$ cat src/rtl/snake_pkg.sv
// Shared types and constants for the snake game datapath.
//   GRID_SIZE      : board edge length (cells)
//   APPLE_START_X/Y: apple position after reset
//   coord_t        : 4-bit grid coordinate
//   placer_state_t : apple placer FSM states
package snake_pkg;

  localparam int unsigned GRID_SIZE     = 16;
  localparam int unsigned APPLE_START_X = 12;
  localparam int unsigned APPLE_START_Y = 12;

  typedef logic [3:0] coord_t;

  typedef enum logic [1:0] {
    IDLE = 2'd0,
    PICK = 2'd1,
    SCAN = 2'd2,
    DONE = 2'd3
  } placer_state_t;

endpackage

$ cat src/rtl/apple_placer_lfsr16.sv
// Free-running 16-bit Fibonacci LFSR, x^16+x^14+x^13+x^11+1, shifting left.
//   clk   : clock
//   reset : synchronous active-low reset, loads seed
//   seed  : reset value (must be non-zero)
//   q     : current LFSR state
module lfsr16 (
  input  logic        clk,
  input  logic        reset,
  input  logic [15:0] seed,
  output logic [15:0] q
);

  logic [15:0] lfsr_q;
  logic [15:0] lfsr_d;

  always_comb begin
    lfsr_d = {lfsr_q[14:0], lfsr_q[15] ^ lfsr_q[13] ^ lfsr_q[12] ^ lfsr_q[10]};
  end

  always_ff @(posedge clk) begin
    if (!reset) lfsr_q <= seed;
    else        lfsr_q <= lfsr_d;
  end

  assign q = lfsr_q;

endmodule

$ cat src/rtl/apple_placer.sv
// Picks a free cell for the next apple: up to MAX_TRIES random candidates,
// then a linear scan from just past the last candidate. Result is published
// as a registered coordinate and a registered one-hot 16x16 map.
//   clk         : system clock
//   reset       : synchronous active-low reset
//   occupied    : [x][y] snake occupancy, sampled live
//   place_req   : single-cycle placement request (accepted in IDLE only)
//   apple_x/y   : committed apple row/column
//   apple_valid : an apple is on the board
//   apple_map   : one-hot of the apple cell, zero when not valid
//   busy        : placement in progress (PICK/SCAN/DONE)
//   place_done  : one-cycle pulse at end of a placement attempt
//   board_full  : sticky, no free cell found on the last attempt
module apple_placer
  import snake_pkg::*;
#(
  parameter int unsigned GRID      = GRID_SIZE,
  parameter int unsigned MAX_TRIES = 8,
  parameter logic [15:0] SEED      = 16'hACE1,
  parameter int unsigned START_X   = APPLE_START_X,
  parameter int unsigned START_Y   = APPLE_START_Y
) (
  input  logic              clk,
  input  logic              reset,
  input  logic [15:0][15:0] occupied,
  input  logic              place_req,
  output logic [3:0]        apple_x,
  output logic [3:0]        apple_y,
  output logic              apple_valid,
  output logic [15:0][15:0] apple_map,
  output logic              busy,
  output logic              place_done,
  output logic              board_full
);

  localparam int unsigned CELLS = GRID * GRID;

  placer_state_t    state_q, state_d;
  logic [3:0]       tries_q, tries_d;
  logic [7:0]       scan_idx_q, scan_idx_d;
  logic [7:0]       scan_cnt_q, scan_cnt_d;
  coord_t           ax_q, ax_d;
  coord_t           ay_q, ay_d;
  logic             valid_q, valid_d;
  logic [15:0][15:0] map_q, map_d;
  logic             full_q, full_d;

  logic [15:0]      lfsr_q;
  logic             lfsr_unused;
  coord_t           cand_x, cand_y, scan_x, scan_y;

  lfsr16 u_lfsr (
    .clk   (clk),
    .reset (reset),
    .seed  (SEED),
    .q     (lfsr_q)
  );

  assign lfsr_unused = ^lfsr_q[15:8];
  assign cand_x      = lfsr_q[7:4];
  assign cand_y      = lfsr_q[3:0];
  assign scan_x      = scan_idx_q[7:4];
  assign scan_y      = scan_idx_q[3:0];

  // State and datapath registers
  always_ff @(posedge clk) begin
    if (!reset) begin
      state_q    <= IDLE;
      tries_q    <= '0;
      scan_idx_q <= '0;
      scan_cnt_q <= '0;
      ax_q       <= coord_t'(START_X);
      ay_q       <= coord_t'(START_Y);
      valid_q    <= 1'b1;
      map_q      <= '0;
      map_q[START_X[3:0]][START_Y[3:0]] <= 1'b1;
      full_q     <= 1'b0;
    end else begin
      state_q    <= state_d;
      tries_q    <= tries_d;
      scan_idx_q <= scan_idx_d;
      scan_cnt_q <= scan_cnt_d;
      ax_q       <= ax_d;
      ay_q       <= ay_d;
      valid_q    <= valid_d;
      map_q      <= map_d;
      full_q     <= full_d;
    end
  end

  // Next-state and datapath updates
  always_comb begin
    state_d    = state_q;
    tries_d    = tries_q;
    scan_idx_d = scan_idx_q;
    scan_cnt_d = scan_cnt_q;
    ax_d       = ax_q;
    ay_d       = ay_q;
    valid_d    = valid_q;
    map_d      = map_q;
    full_d     = full_q;

    unique case (state_q)
      IDLE: begin
        if (place_req) begin
          state_d = PICK;
          valid_d = 1'b0;
          map_d   = '0;
          tries_d = '0;
        end
      end
      PICK: begin
        if (!occupied[cand_x][cand_y]) begin
          ax_d    = cand_x;
          ay_d    = cand_y;
          valid_d = 1'b1;
          full_d  = 1'b0;
          map_d   = '0;
          map_d[cand_x][cand_y] = 1'b1;
          state_d = DONE;
        end else begin
          tries_d = tries_q + 4'd1;
          // The miss that brings the count to MAX_TRIES also seeds the scan.
          if (tries_q == 4'(MAX_TRIES - 1)) begin
            scan_idx_d = {cand_x, cand_y} + 8'd1;
            scan_cnt_d = '0;
            state_d    = SCAN;
          end
        end
      end
      SCAN: begin
        if (!occupied[scan_x][scan_y]) begin
          ax_d    = scan_x;
          ay_d    = scan_y;
          valid_d = 1'b1;
          full_d  = 1'b0;
          map_d   = '0;
          map_d[scan_x][scan_y] = 1'b1;
          state_d = DONE;
        end else begin
          scan_idx_d = scan_idx_q + 8'd1;
          scan_cnt_d = scan_cnt_q + 8'd1;
          if (scan_cnt_q == 8'(CELLS - 1)) begin
            full_d  = 1'b1;
            state_d = DONE;
          end
        end
      end
      DONE: state_d = IDLE;
      default: state_d = IDLE;
    endcase
  end

  // Outputs
  always_comb begin
    busy       = (state_q != IDLE);
    place_done = (state_q == DONE);
  end

  assign apple_x     = ax_q;
  assign apple_y     = ay_q;
  assign apple_valid = valid_q;
  assign apple_map   = map_q;
  assign board_full  = full_q;

endmodule

$ cat config.mk
export PLATFORM = asap7
export DESIGN_NAME = apple_placer
export DESIGN_NICKNAME = d
export VERILOG_FILES = /design/src/rtl/snake_pkg.sv /design/src/rtl/apple_placer_lfsr16.sv /design/src/rtl/apple_placer.sv
export SDC_FILE = /design/constraint.sdc
export NUM_CORES = 1
export LEC_CHECK = 0
export BUFFER_PORTS_ARGS = -buffer_cell BUFx2_ASAP7_75t_R
export CAP_MARGIN = 40
export CELL_PAD_IN_SITES_DETAIL_PLACEMENT = 0
export CELL_PAD_IN_SITES_GLOBAL_PLACEMENT = 1
export CORE_ASPECT_RATIO = 0.6
export CORE_UTILIZATION = 35
export CORNER = TC
export DETAILED_ROUTE_END_ITERATION = 16
export PLACE_DENSITY = 0.81
export SYNTH_ARGS = -nofsm -noshare
export SYNTH_HDL_FRONTEND = slang
export SYNTH_SLANG_ARGS = --single-unit
$ cat constraint.sdc
# times in ps, capacitances in fF
create_clock -name clk -period 1290 [get_ports clk]
set_input_delay 193.5 -clock clk [delete_from_list [all_inputs] [get_ports clk]]
set_output_delay 193.5 -clock clk [all_outputs]
set_load 2 [all_outputs]
==> summary.md, run 1 <==
| Metric | Value |
|---|---|
| Status | `finished with violations` |
| Failing checks | `slew limit` |
| Crit end category | `register` |
| Longest Clk Path Bufs | `3` |
| First-pass GRT wire length | `15.4 mm` |
| Crit path max-delay family | `compound AO/OA/AOI/OAI gates` |
| Port bufs | `526` |
| Dpl ws | `~520 ps` |
| Placed Area | `around 330 um2` |
| Count leader, synth | `NAND2x1` |
| Worst EP required | `1363 ps` |
| Worst reg2reg path depth | `12` |
| Depth of the worst hold-timing path | `1` |
| TritonCTS buffer count | `17` |
| Clk_skew | `~10 ps` |
| Largest area contributor in the netlist | `DFFHQNx1` |
| Grt ovf | `0` |
| RSZ-0062 raised after global routing | `no` |
| Area Growth Syn to Fin | `10.8%` |
| Detailed Route WL | `roughly 11 mm` |
| Slew HR | `-28.8%` |
| Gr usage total | `around an eighth` |
| Crit path largest cell delay | `around 120 ps` |
| Setup tns final | `0 ps` |
| CP arrival | `a little under 1000 ps` |
| Asr flop ratio synth | `0%` |
| Routed via count | `~28000` |
| Mapped cell area | `between 300 and 400 um2` |
| Worst Path Max Fanout | `~160` |
| Post-Layout Inst Area | `341 um2` |
| Ranking of synthesized cells by area | `DFFHQNx1 29%, NAND2x1 15%, AO221x1 11%` |
| Maximum vdd drop | `around 2200 uV` |
| Critical-path cell list | `BUFx6f > NOR2x1 > AO21x1 > AO21x1 > OR4x1 > OA211x2 > AO221x1 > AOI22x1 > AO211x2 > BUFx10 > AO221x1 > AND3x1` |
| Vias/cell | `approximately 8.7` |
| P_leak | `280 nW` |
| HP Class | `reg2reg` |
| # rows | `84` |
| Worst-path clk slew | `~18 ps` |
| Final setup fails | `0` |
| Combinational power share | `between 40% and 50%` |
| Hold_buf cts | `0` |
| Syn_nets | `around 3000` |
| Vias in the first global route | `~24000` |
| WP buf/inv | `2` |
| Wire length per cell | `3.44 um` |
| Startpoint Class | `register` |
| Pwr per Cell Area | `about 3600 nW/um2` |
| Post-layout minimum cycle time | `896 ps` |
| Drt first pass iters | `5` |
| Number of max-cap violations | `0` |
| Main synth FF type | `DFFHQNx1` |
| Synth unique cells | `36` |
| CP max-delay cell | `DFFHQNx3` |
| Sequential fraction of the synthesis area | `28.8%` |
| Post-synth top area share | `approximately 29%` |
| Measured slew at the worst slew-check pin | `between 400 and 500 ps` |
| Post-synthesis instance total | `approximately 2700` |
| Die width | `a little over 40 um` |
| M2 wire length | `between 3 and 4 mm` |
| M3 wire len | `about 4.7 mm` |
| Slack of the critical path | `about 400 ps` |
| ANT cells | `0` |
| First-iteration detailed-routing DRC count | `approximately 1200` |
| Worst-Skew Late Latency | `90 ps` |
| WP depth | `12` |
| Core area | `roughly 870 um2` |
| Switching share of power | `between 30% and 40%` |
| CTS HTree Levels | `1` |
| Top post-synthesis cells by count | `524 x NAND2x1, 429 x INVx1, 304 x DFFHQNx1` |
| CTS Sinks | `between 300 and 400` |
| Synthesis-stage register bit count | `304` |
| Share of cells above drive strength 1 | `33.1%` |
| CTS tree | `done` |
| # IOs | `527` |
| Pint | `roughly 0.78 mW` |
| Clock Power Share | `16.6%` |
| Final max-slew violation count | `between 100 and 150` |
| Largest net degree at the start of global routing | `around 170` |
| Root Driver | `BUFx8` |
| Final Hold Viols | `0` |
| Tcrit/Tclk final | `between 60% and 70%` |
| Total die area | `just over 1000 um2` |
| Ys Warns | `1` |
| Antenna-violating nets left | `0` |
| Layout Nets | `3280` |
| M4 wire length | `~1.8 mm` |
| # fillers | `roughly 4400` |
| Mapped Avg Cell Area | `~0.11 um2` |
| Crit path kind | `reg2reg` |
| Postcts setup bufs | `0` |
| Gpl congestion | `about 0.59` |
| Initial Utilization | `35.5%` |
| Die Ht | `roughly 25 um` |
| FMAX | `around 1100 MHz` |
| Register share of total power | `35.8%` |
| DRC | `0` |
| Dpl hpwl | `slightly below 8 mm` |
| PostCTS Resize Cnt | `0` |
| P_sw | `~0.47 mW` |
power groups by stage:
stage          combinational, mW  sequential (mW)  clock [mW]
2_1_floorplan              0.469            0.439           0
3_3_place_gp               0.574            0.456           0
3_5_place_dp               0.575            0.455           0
4_1_cts                    0.577            0.445       0.207
5_1_grt                    0.612            0.448       0.215
6_report                   0.593            0.445       0.207
metal layers:
layer / global-route usage [%] / part of all wire [%]
M2: 29.9 / 36
M3: 22.6 / 42
M4: 6.13 / 16
M5: 3.31 / 5.0
M6: 0.278 / 0.30
M7: 0 / 0
cell type report:
cell class,instances,area (um2),area share (%)
inverter,432,18.9,5.55
clock inverter,4,0.816,0.239
sequential,304,88.7,26.0
tap,211,6.15,1.80
timing repair buffer,543,41.5,12.2
clock buffer,26,6.20,1.82
multi-input combinational,1723,179,52.4
stage by stage:
stage	total power [mW]	hold slack [ps]	utilization [%]	std cells
final	1.25	45.5	39.4	3243
after global routing	1.28	46.6	39.4	3243
after CTS	1.23	46.0	39.2	3240
after detailed placement	1.03	46.1	38.4	3210
after global placement	1.03	45.9	38.4	3210
after floorplan	0.908	45.7	-	2728
flip-flops by register name, indices dropped and copies added (netlist names):
| register | count |
|---|---|
| apple_y | 4 |
| apple_valid | 1 |
| apple_x | 4 |
| scan_idx_q | 8 |
| apple_map | 256 |
| tries_q | 4 |
| state_q | 2 |
| scan_cnt_q | 8 |
| board_full | 1 |
| u_lfsr.q | 16 |
placed cells by master, fill, tap and decap left out, types with 2 or more instances in the layout:
cell type / count
DFFHQNx2: 2
BUFx16f: 14
AND2x2: 54
BUFx2: 528
XOR2x2: 3
DFFHQNx1: 300
XNOR2x2: 4
NAND2x1: 524
BUFx10: 5
BUFx24: 3
BUFx3: 6
AO32x1: 34
BUFx8: 3
AO221x1: 234
OAI21x1: 4
OA21x2: 31
BUFx6f: 7
NOR2x1: 57
AOI22x1: 7
AO21x1: 70
AND3x1: 286
DFFHQNx3: 2
AND5x1: 3
OR2x2: 13
OR4x1: 19
OA211x2: 275
AO22x1: 2
OR3x1: 33
AOI21x1: 12
AND4x1: 10
OA33x2: 40
INVx1: 429
INVx8: 2
BUFx4f: 3
INVx2: 3
path summary, 6_finish.rpt:
path,from,endpoint,slack [ps]
min reg2reg,u_lfsr.q[9],u_lfsr.q[10],46
min,u_lfsr.q[9],u_lfsr.q[10],46
max reg2reg,scan_idx_q[5],apple_map[120],394
max,scan_idx_q[5],apple_map[120],394
logic make-up after synthesis:
kind of cell	Yosys count	synth area share [%]
simple gates	1002	28.7
compound gates	714	29.0
buf+inv	701	13.1
flops	304	28.8
xor+xnor	7	0.365
No activity file was read; power rests on OpenSTA's default activity.
==> run 2: changes to the inputs <==
Settings changed: PLACE_DENSITY 0.81 to 0.83.
Clock period 1290 ps to 747 ps, I/O delays scaled along.
==> summary.md, run 2 (synthesis gave the netlist of run 1 again) <==
| Metric | Value |
|---|---|
| Setup tns final | `0 ps (unchanged)` |
| RSZ-0062 raised after global routing | `no` |
| Final core utilization | `39.6% (+0.27 points)` |
| Worst-Skew Late Latency | `88 ps (-3 ps)` |
| Initial Utilization | `35.5% (unchanged)` |
| Slew HR | `15.0% (+44 points)` |
| Postcts setup bufs | `0 (unchanged)` |
| Vias in the first global route | `24600 (+0.77%)` |
| Gr usage total | `12.6% (-0.050 points)` |
| Crit end category | `register` |
| Port bufs | `526 (unchanged)` |
| Share of cells above drive strength 1 | `33.6% (+0.48 points)` |
| Hold_buf cts | `0 (unchanged)` |
| # IOs | `527 (unchanged)` |
| Status | `completed` |
| FMAX | `1360 MHz (+22%)` |
| Vias/cell | `8.83 (+1.1%)` |
| Dpl hpwl | `7.88 mm (+2.2%)` |
| Pwr per Cell Area | `6240 nW/um2 (+71%)` |
| Non-Filler Instances | `3265 (+0.68%)` |
| M2 wire length | `4.17 mm (+4.4%)` |
| Final setup fails | `0 (unchanged)` |
| TritonCTS buffer count | `17 (unchanged)` |
| HP Class | `reg2reg` |
| Worst Path Max Fanout | `105 (-36%)` |
| Crit path kind | `reg2reg` |
| Tcrit/Tclk final | `98.1% (+29 points)` |
| Core area | `867 um2 (unchanged)` |
| Routed via count | `28800 (+1.7%)` |
| PostCTS Resize Cnt | `0 (unchanged)` |
| Longest Clk Path Bufs | `3 (unchanged)` |
| Total die area | `1010 um2 (unchanged)` |
| Gpl congestion | `0.611 (+3.7%)` |
| Grt ovf | `0 (unchanged)` |
| Number of max-cap violations | `0 (unchanged)` |
| Commonest non-fill, non-tap cell in the layout | `BUFx2` |
| Startpoint Class | `register` |
| Clk_skew | `8.24 ps (-2.21 ps)` |
| Final hold slack | `41.5 ps (-3.97 ps)` |
| Area Growth Syn to Fin | `11.6%` |
| Root Driver | `BUFx8` |
| Wire length per cell | `3.42 um (-0.76%)` |
| First-iteration detailed-routing DRC count | `1147 (-2.1%)` |
| DRC | `0 (unchanged)` |
| Detailed Route WL | `11.2 mm (about the same)` |
| Layout Nets | `3303 (+0.70%)` |
| Post-layout minimum cycle time | `733 ps (-163 ps)` |
| M3 wire len | `4.73 mm (-0.21%)` |
| Measured slew at the worst slew-check pin | `272 ps (-140 ps)` |
| CTS Sinks | `304 (unchanged)` |
| Max reg flops | `256 (unchanged)` |
| M4 wire length | `1.66 mm (-9.5%)` |
| P_leak | `285 nW (+1.6%)` |
| Largest net degree at the start of global routing | `178 (+7.9%)` |
| Die width | `40.3 um (unchanged)` |
| CTS HTree Levels | `1 (unchanged)` |
| Worst-path clk slew | `20 ps (+2 ps)` |
| Placed Instances | `3235 (+0.78%)` |
| Final max-slew violation count | `0 (-100%)` |
| CP arrival | `803 ps (-165 ps)` |
| Final Hold Viols | `0 (unchanged)` |
| # rows | `84 (unchanged)` |
| ANT cells | `0 (unchanged)` |
| CTS tree | `done` |
| Worst EP required | `817 ps (-546 ps)` |
| Maximum vdd drop | `2720 uV (+25%)` |
| Commonest cells after routing, fill and taps aside | `525 x BUFx2, 524 x NAND2x1, 429 x INVx1` |
| First-pass GRT wire length | `15.4 mm (-0.13%)` |
| Antenna-violating nets left | `0 (unchanged)` |
| Die Ht | `25.0 um (unchanged)` |
| Drt first pass iters | `5 (unchanged)` |
==> run 2: cell types whose count changed in the layout (fill, tap and decap cells not counted) <==
cell	change
BUFx24	+1
BUFx3	+15
INVx5	+1
BUFx4f	-2
CKINVDCx14	-1
BUFx6f	+8
BUFx2	-3
INVx3	+5
BUFx10	-1
INVx8	-2
CKINVDCx10	+1
==> run 2: cell type report <==
cell class	instances	area, um2
flip-flops and latches	304	88.7
clock inverters	8	0.933
repair buffers	566	43.8
inverters	432	18.9
fillers	4470	523
well taps	211	6.15
clock buffers	21	6.21
multi-input cells	1723	179
==> run 2: routing by layer <==
layer	GRT usage [%]	part of all wire, %	up-vias
M4	5.11	15	524
M1	-	-	10200
M6	0.0432	0.13	2
M7	0	0	-
M5	3.51	5.2	14
M2	30.6	37	15300
M3	22.5	42	2782
==> run 2: final timing paths <==
check                              startpoint        endpoint  slack (ps)  cells after the start
worst max-delay path            scan_idx_q[5]  apple_map[133]          14                     12
worst min-delay path             u_lfsr.q[14]    u_lfsr.q[15]          42                      1
worst max register to register  scan_idx_q[5]  apple_map[133]          14                     12
worst min register to register   u_lfsr.q[14]    u_lfsr.q[15]          42                      1
==> run 2: worst max-delay path: stages (launching register included) <==
cell	delay [ps]
DFFHQNx3	80
BUFx10	40
BUFx24	47
OA211x2	66
OA33x2	41
NAND2x1	22
AOI22x1	14
AND3x1	27
AOI22x1	33
AO211x2	96
BUFx10	66
AO221x1	38
AND3x1	25
==> run 2: metrics by stage <==
stage                     power (mW)  setup WS (ps)  cell area (um2)
after floorplan                 1.57            276              308
after global placement          1.78           78.6              336
after detailed placement        1.78           80.3              336
after CTS                       2.14           79.8              343
after global routing            2.21           14.9              344
final                           2.14           14.1              344
==> run 2: power by group <==
group          switching, mW  leakage (nW)  internal, mW  total [mW]
sequential            0.0946          68.5         0.672       0.766
clock                  0.183          10.7         0.184       0.366
combinational          0.539           206         0.472        1.01
total                  0.817           285          1.33        2.14
==> run 3: changes to the inputs <==
Settings changed: BUFFER_PORTS_ARGS -buffer_cell BUFx2_ASAP7_75t_R to -buffer_cell BUFx3_ASAP7_75t_R.
==> summary.md, run 3 (synthesis gave the netlist of run 1 again) <==
| Metric | Value |
|---|---|
| Area Growth Syn to Fin | `13.8%` |
| DRC | `0 (unchanged)` |
| Vias/cell | `8.73 (-1.1%)` |
| Routed via count | `28500 (-1.2%)` |
| Worst Path Max Fanout | `111 (+5.7%)` |
| CP arrival | `776 ps (-27 ps)` |
| Combinational power share | `48.3% (+1.1 points)` |
| HP Class | `reg2reg` |
| Most frequent CP cell | `BUFx10` |
| Critical-path cell list | `BUFx10 > NAND2x1 > OA211x2 > OA33x2 > AO21x1 > AND2x2 > AND5x1 > NOR3x1 > AO211x2 > BUFx10 > AO221x1 > AND3x1` |
| CTS HTree Levels | `1 (unchanged)` |
| Longest Clk Path Bufs | `3 (unchanged)` |
| Postcts setup bufs | `0 (unchanged)` |
| Grt ovf | `0 (unchanged)` |
| CTS tree | `done` |
| Register area | `88.7 um2 (unchanged)` |
| Maximum vdd drop | `3060 uV (+13%)` |
| FMAX | `1440 MHz (+5.6%)` |
| P_leak | `306 nW (+7.5%)` |
| Total die area | `1010 um2 (unchanged)` |
| Total power | `2.19 mW (+2.1%)` |
| Share of cells above drive strength 1 | `33.5% (-0.11 points)` |
| Crit path kind | `reg2reg` |
| Port bufs | `526 (unchanged)` |
| Post-layout minimum cycle time | `694 ps (-38.6 ps)` |
| Largest net degree at the start of global routing | `194 (+9.0%)` |
| M3 wire len | `4.69 mm (-0.95%)` |
| Wire length per cell | `3.42 um (about the same)` |
| Number of max-cap violations | `0 (unchanged)` |
| Register share of total power | `35.0% (-0.7 points)` |
| Root Driver | `BUFx8` |
| Crit end category | `register` |
| Pint | `1.38 mW (+4.1%)` |
| Area of the multi-input gates | `179 um2 (unchanged)` |
| PostCTS Resize Cnt | `0 (unchanged)` |
| First-pass GRT wire length | `15.5 mm (+0.34%)` |
| Final setup fails | `0 (unchanged)` |
| Drt first pass iters | `5 (unchanged)` |
| Vias in the first global route | `24600 (-0.14%)` |
| Startpoint Class | `register` |
| Core area | `867 um2 (unchanged)` |
| Final max-slew violation count | `0 (unchanged)` |
| ANT cells | `0 (unchanged)` |
| Die Ht | `25.0 um (unchanged)` |
| Pwr per Cell Area | `6250 nW/um2 (about the same)` |
| Gr usage total | `12.6% (+0.046 points)` |
| CP max-delay cell | `DFFHQNx3` |
| P_sw | `0.807 mW (-1.2%)` |
| Setup tns final | `0 ps (unchanged)` |
| CTS Sinks | `304 (unchanged)` |
| Slew HR | `23.8% (+8.8 points)` |
| Worst EP required | `829 ps (+11 ps)` |
| Worst-Skew Late Latency | `88 ps (about the same)` |
| RSZ-0062 raised after global routing | `no` |
| Clock Power Share | `16.6% (-0.5 points)` |
| Max reg flops | `256 (unchanged)` |
| Layout Nets | `3299 (-0.12%)` |
| First-iteration detailed-routing DRC count | `1146 (-0.087%)` |
| Initial Utilization | `35.5% (unchanged)` |
| Highest routed layer | `M5` |
| Commonest non-fill, non-tap cell in the layout | `BUFx3` |
| # IOs | `527 (unchanged)` |
| Hold_buf cts | `0 (unchanged)` |
| Crit path largest cell delay | `100 ps (+4 ps)` |
| Final hold slack | `42.4 ps (+0.807 ps)` |
| # fillers | `4450 (-0.45%)` |
| Antenna-violating nets left | `0 (unchanged)` |
| M2 wire length | `4.10 mm (-1.6%)` |
| Commonest cells after routing, fill and taps aside | `546 x BUFx3, 524 x NAND2x1, 429 x INVx1` |
| Worst-path clk slew | `20 ps (about the same)` |
| Reg2Reg Launch Point | `u_lfsr.q[5]` |
| Measured slew at the worst slew-check pin | `244 ps (-28.2 ps)` |
| Worst hold start | `u_lfsr.q[14]` |
| Final Hold Viols | `0 (unchanged)` |
| Die width | `40.3 um (unchanged)` |
| Switching share of power | `36.9% (-1.2 points)` |
| Gpl congestion | `0.585 (-4.3%)` |
| Tcrit/Tclk final | `92.9% (-5.2 points)` |
| Status | `completed` |
| Dpl hpwl | `7.89 mm (about the same)` |
| Clk_skew | `8.64 ps (+0.399 ps)` |
| TritonCTS buffer count | `16 (-1)` |
| Worst setup startpoint | `u_lfsr.q[5]` |
| Flop2flop setup slack | `53 ps (+39 ps)` |
| # rows | `84 (unchanged)` |
| Detailed Route WL | `11.1 mm (-0.14%)` |
| M4 wire length | `1.76 mm (+6.2%)` |
-- run 3: changes by cell type in the layout (fill, tap and decap cells not counted), sizes merged --
cell and delta:
INV -4, CKINVDC -1
-- run 3: worst paths after layout --
check | end | cells past startpoint
max reg2reg | apple_map[178] | 12
min | u_lfsr.q[15] | 1
max | apple_map[178] | 12
min reg2reg | u_lfsr.q[15] | 1
-- run 3: final cells by class --
class / count / area share [%]
clock buffers: 24 / 1.91
clock inverters: 3 / 0.0624
inverters: 432 / 5.40
multi-input cells: 1723 / 51.0
flip-flops and latches: 304 / 25.3
well taps: 211 / 1.76
repair buffers: 563 / 14.5
-- run 3: power groups by stage --
stage                     clock [mW]  sequential [mW]  combinational (mW)
final                          0.364            0.767                1.06
after CTS                      0.364            0.769                1.05
after global routing           0.376            0.773                1.10
after floorplan                    0            0.758               0.810
after global placement             0            0.787                1.04
after detailed placement           0            0.786                1.04
-- run 3: per-stage QoR --
step	instance area (um2)	std cells	setup WS, ps	utilization [%]
after floorplan	308	2728	276	-
after global placement	343	3232	136	39.6
after detailed placement	343	3232	135	39.6
after CTS	350	3259	132	40.4
after global routing	350	3260	67.8	40.4
final	350	3260	52.8	40.4
-- run 3: metal layers --
metal | global-route usage, % | vias up
M7 | 0 | -
M6 | 0 | 0
M5 | 3.45 | 0
M1 | - | 10200
M3 | 22.6 | 2804
M4 | 5.62 | 502
M2 | 30.4 | 15000
-- run 3: worst max-delay path: cells and delay by family (launching register included) --
kind | cells | cell delay (ps)
AO/OA/AOI/OAI | 5 | 192
buffers and inverters | 2 | 92
flip-flops | 1 | 100
AND/OR/NAND/NOR | 5 | 162
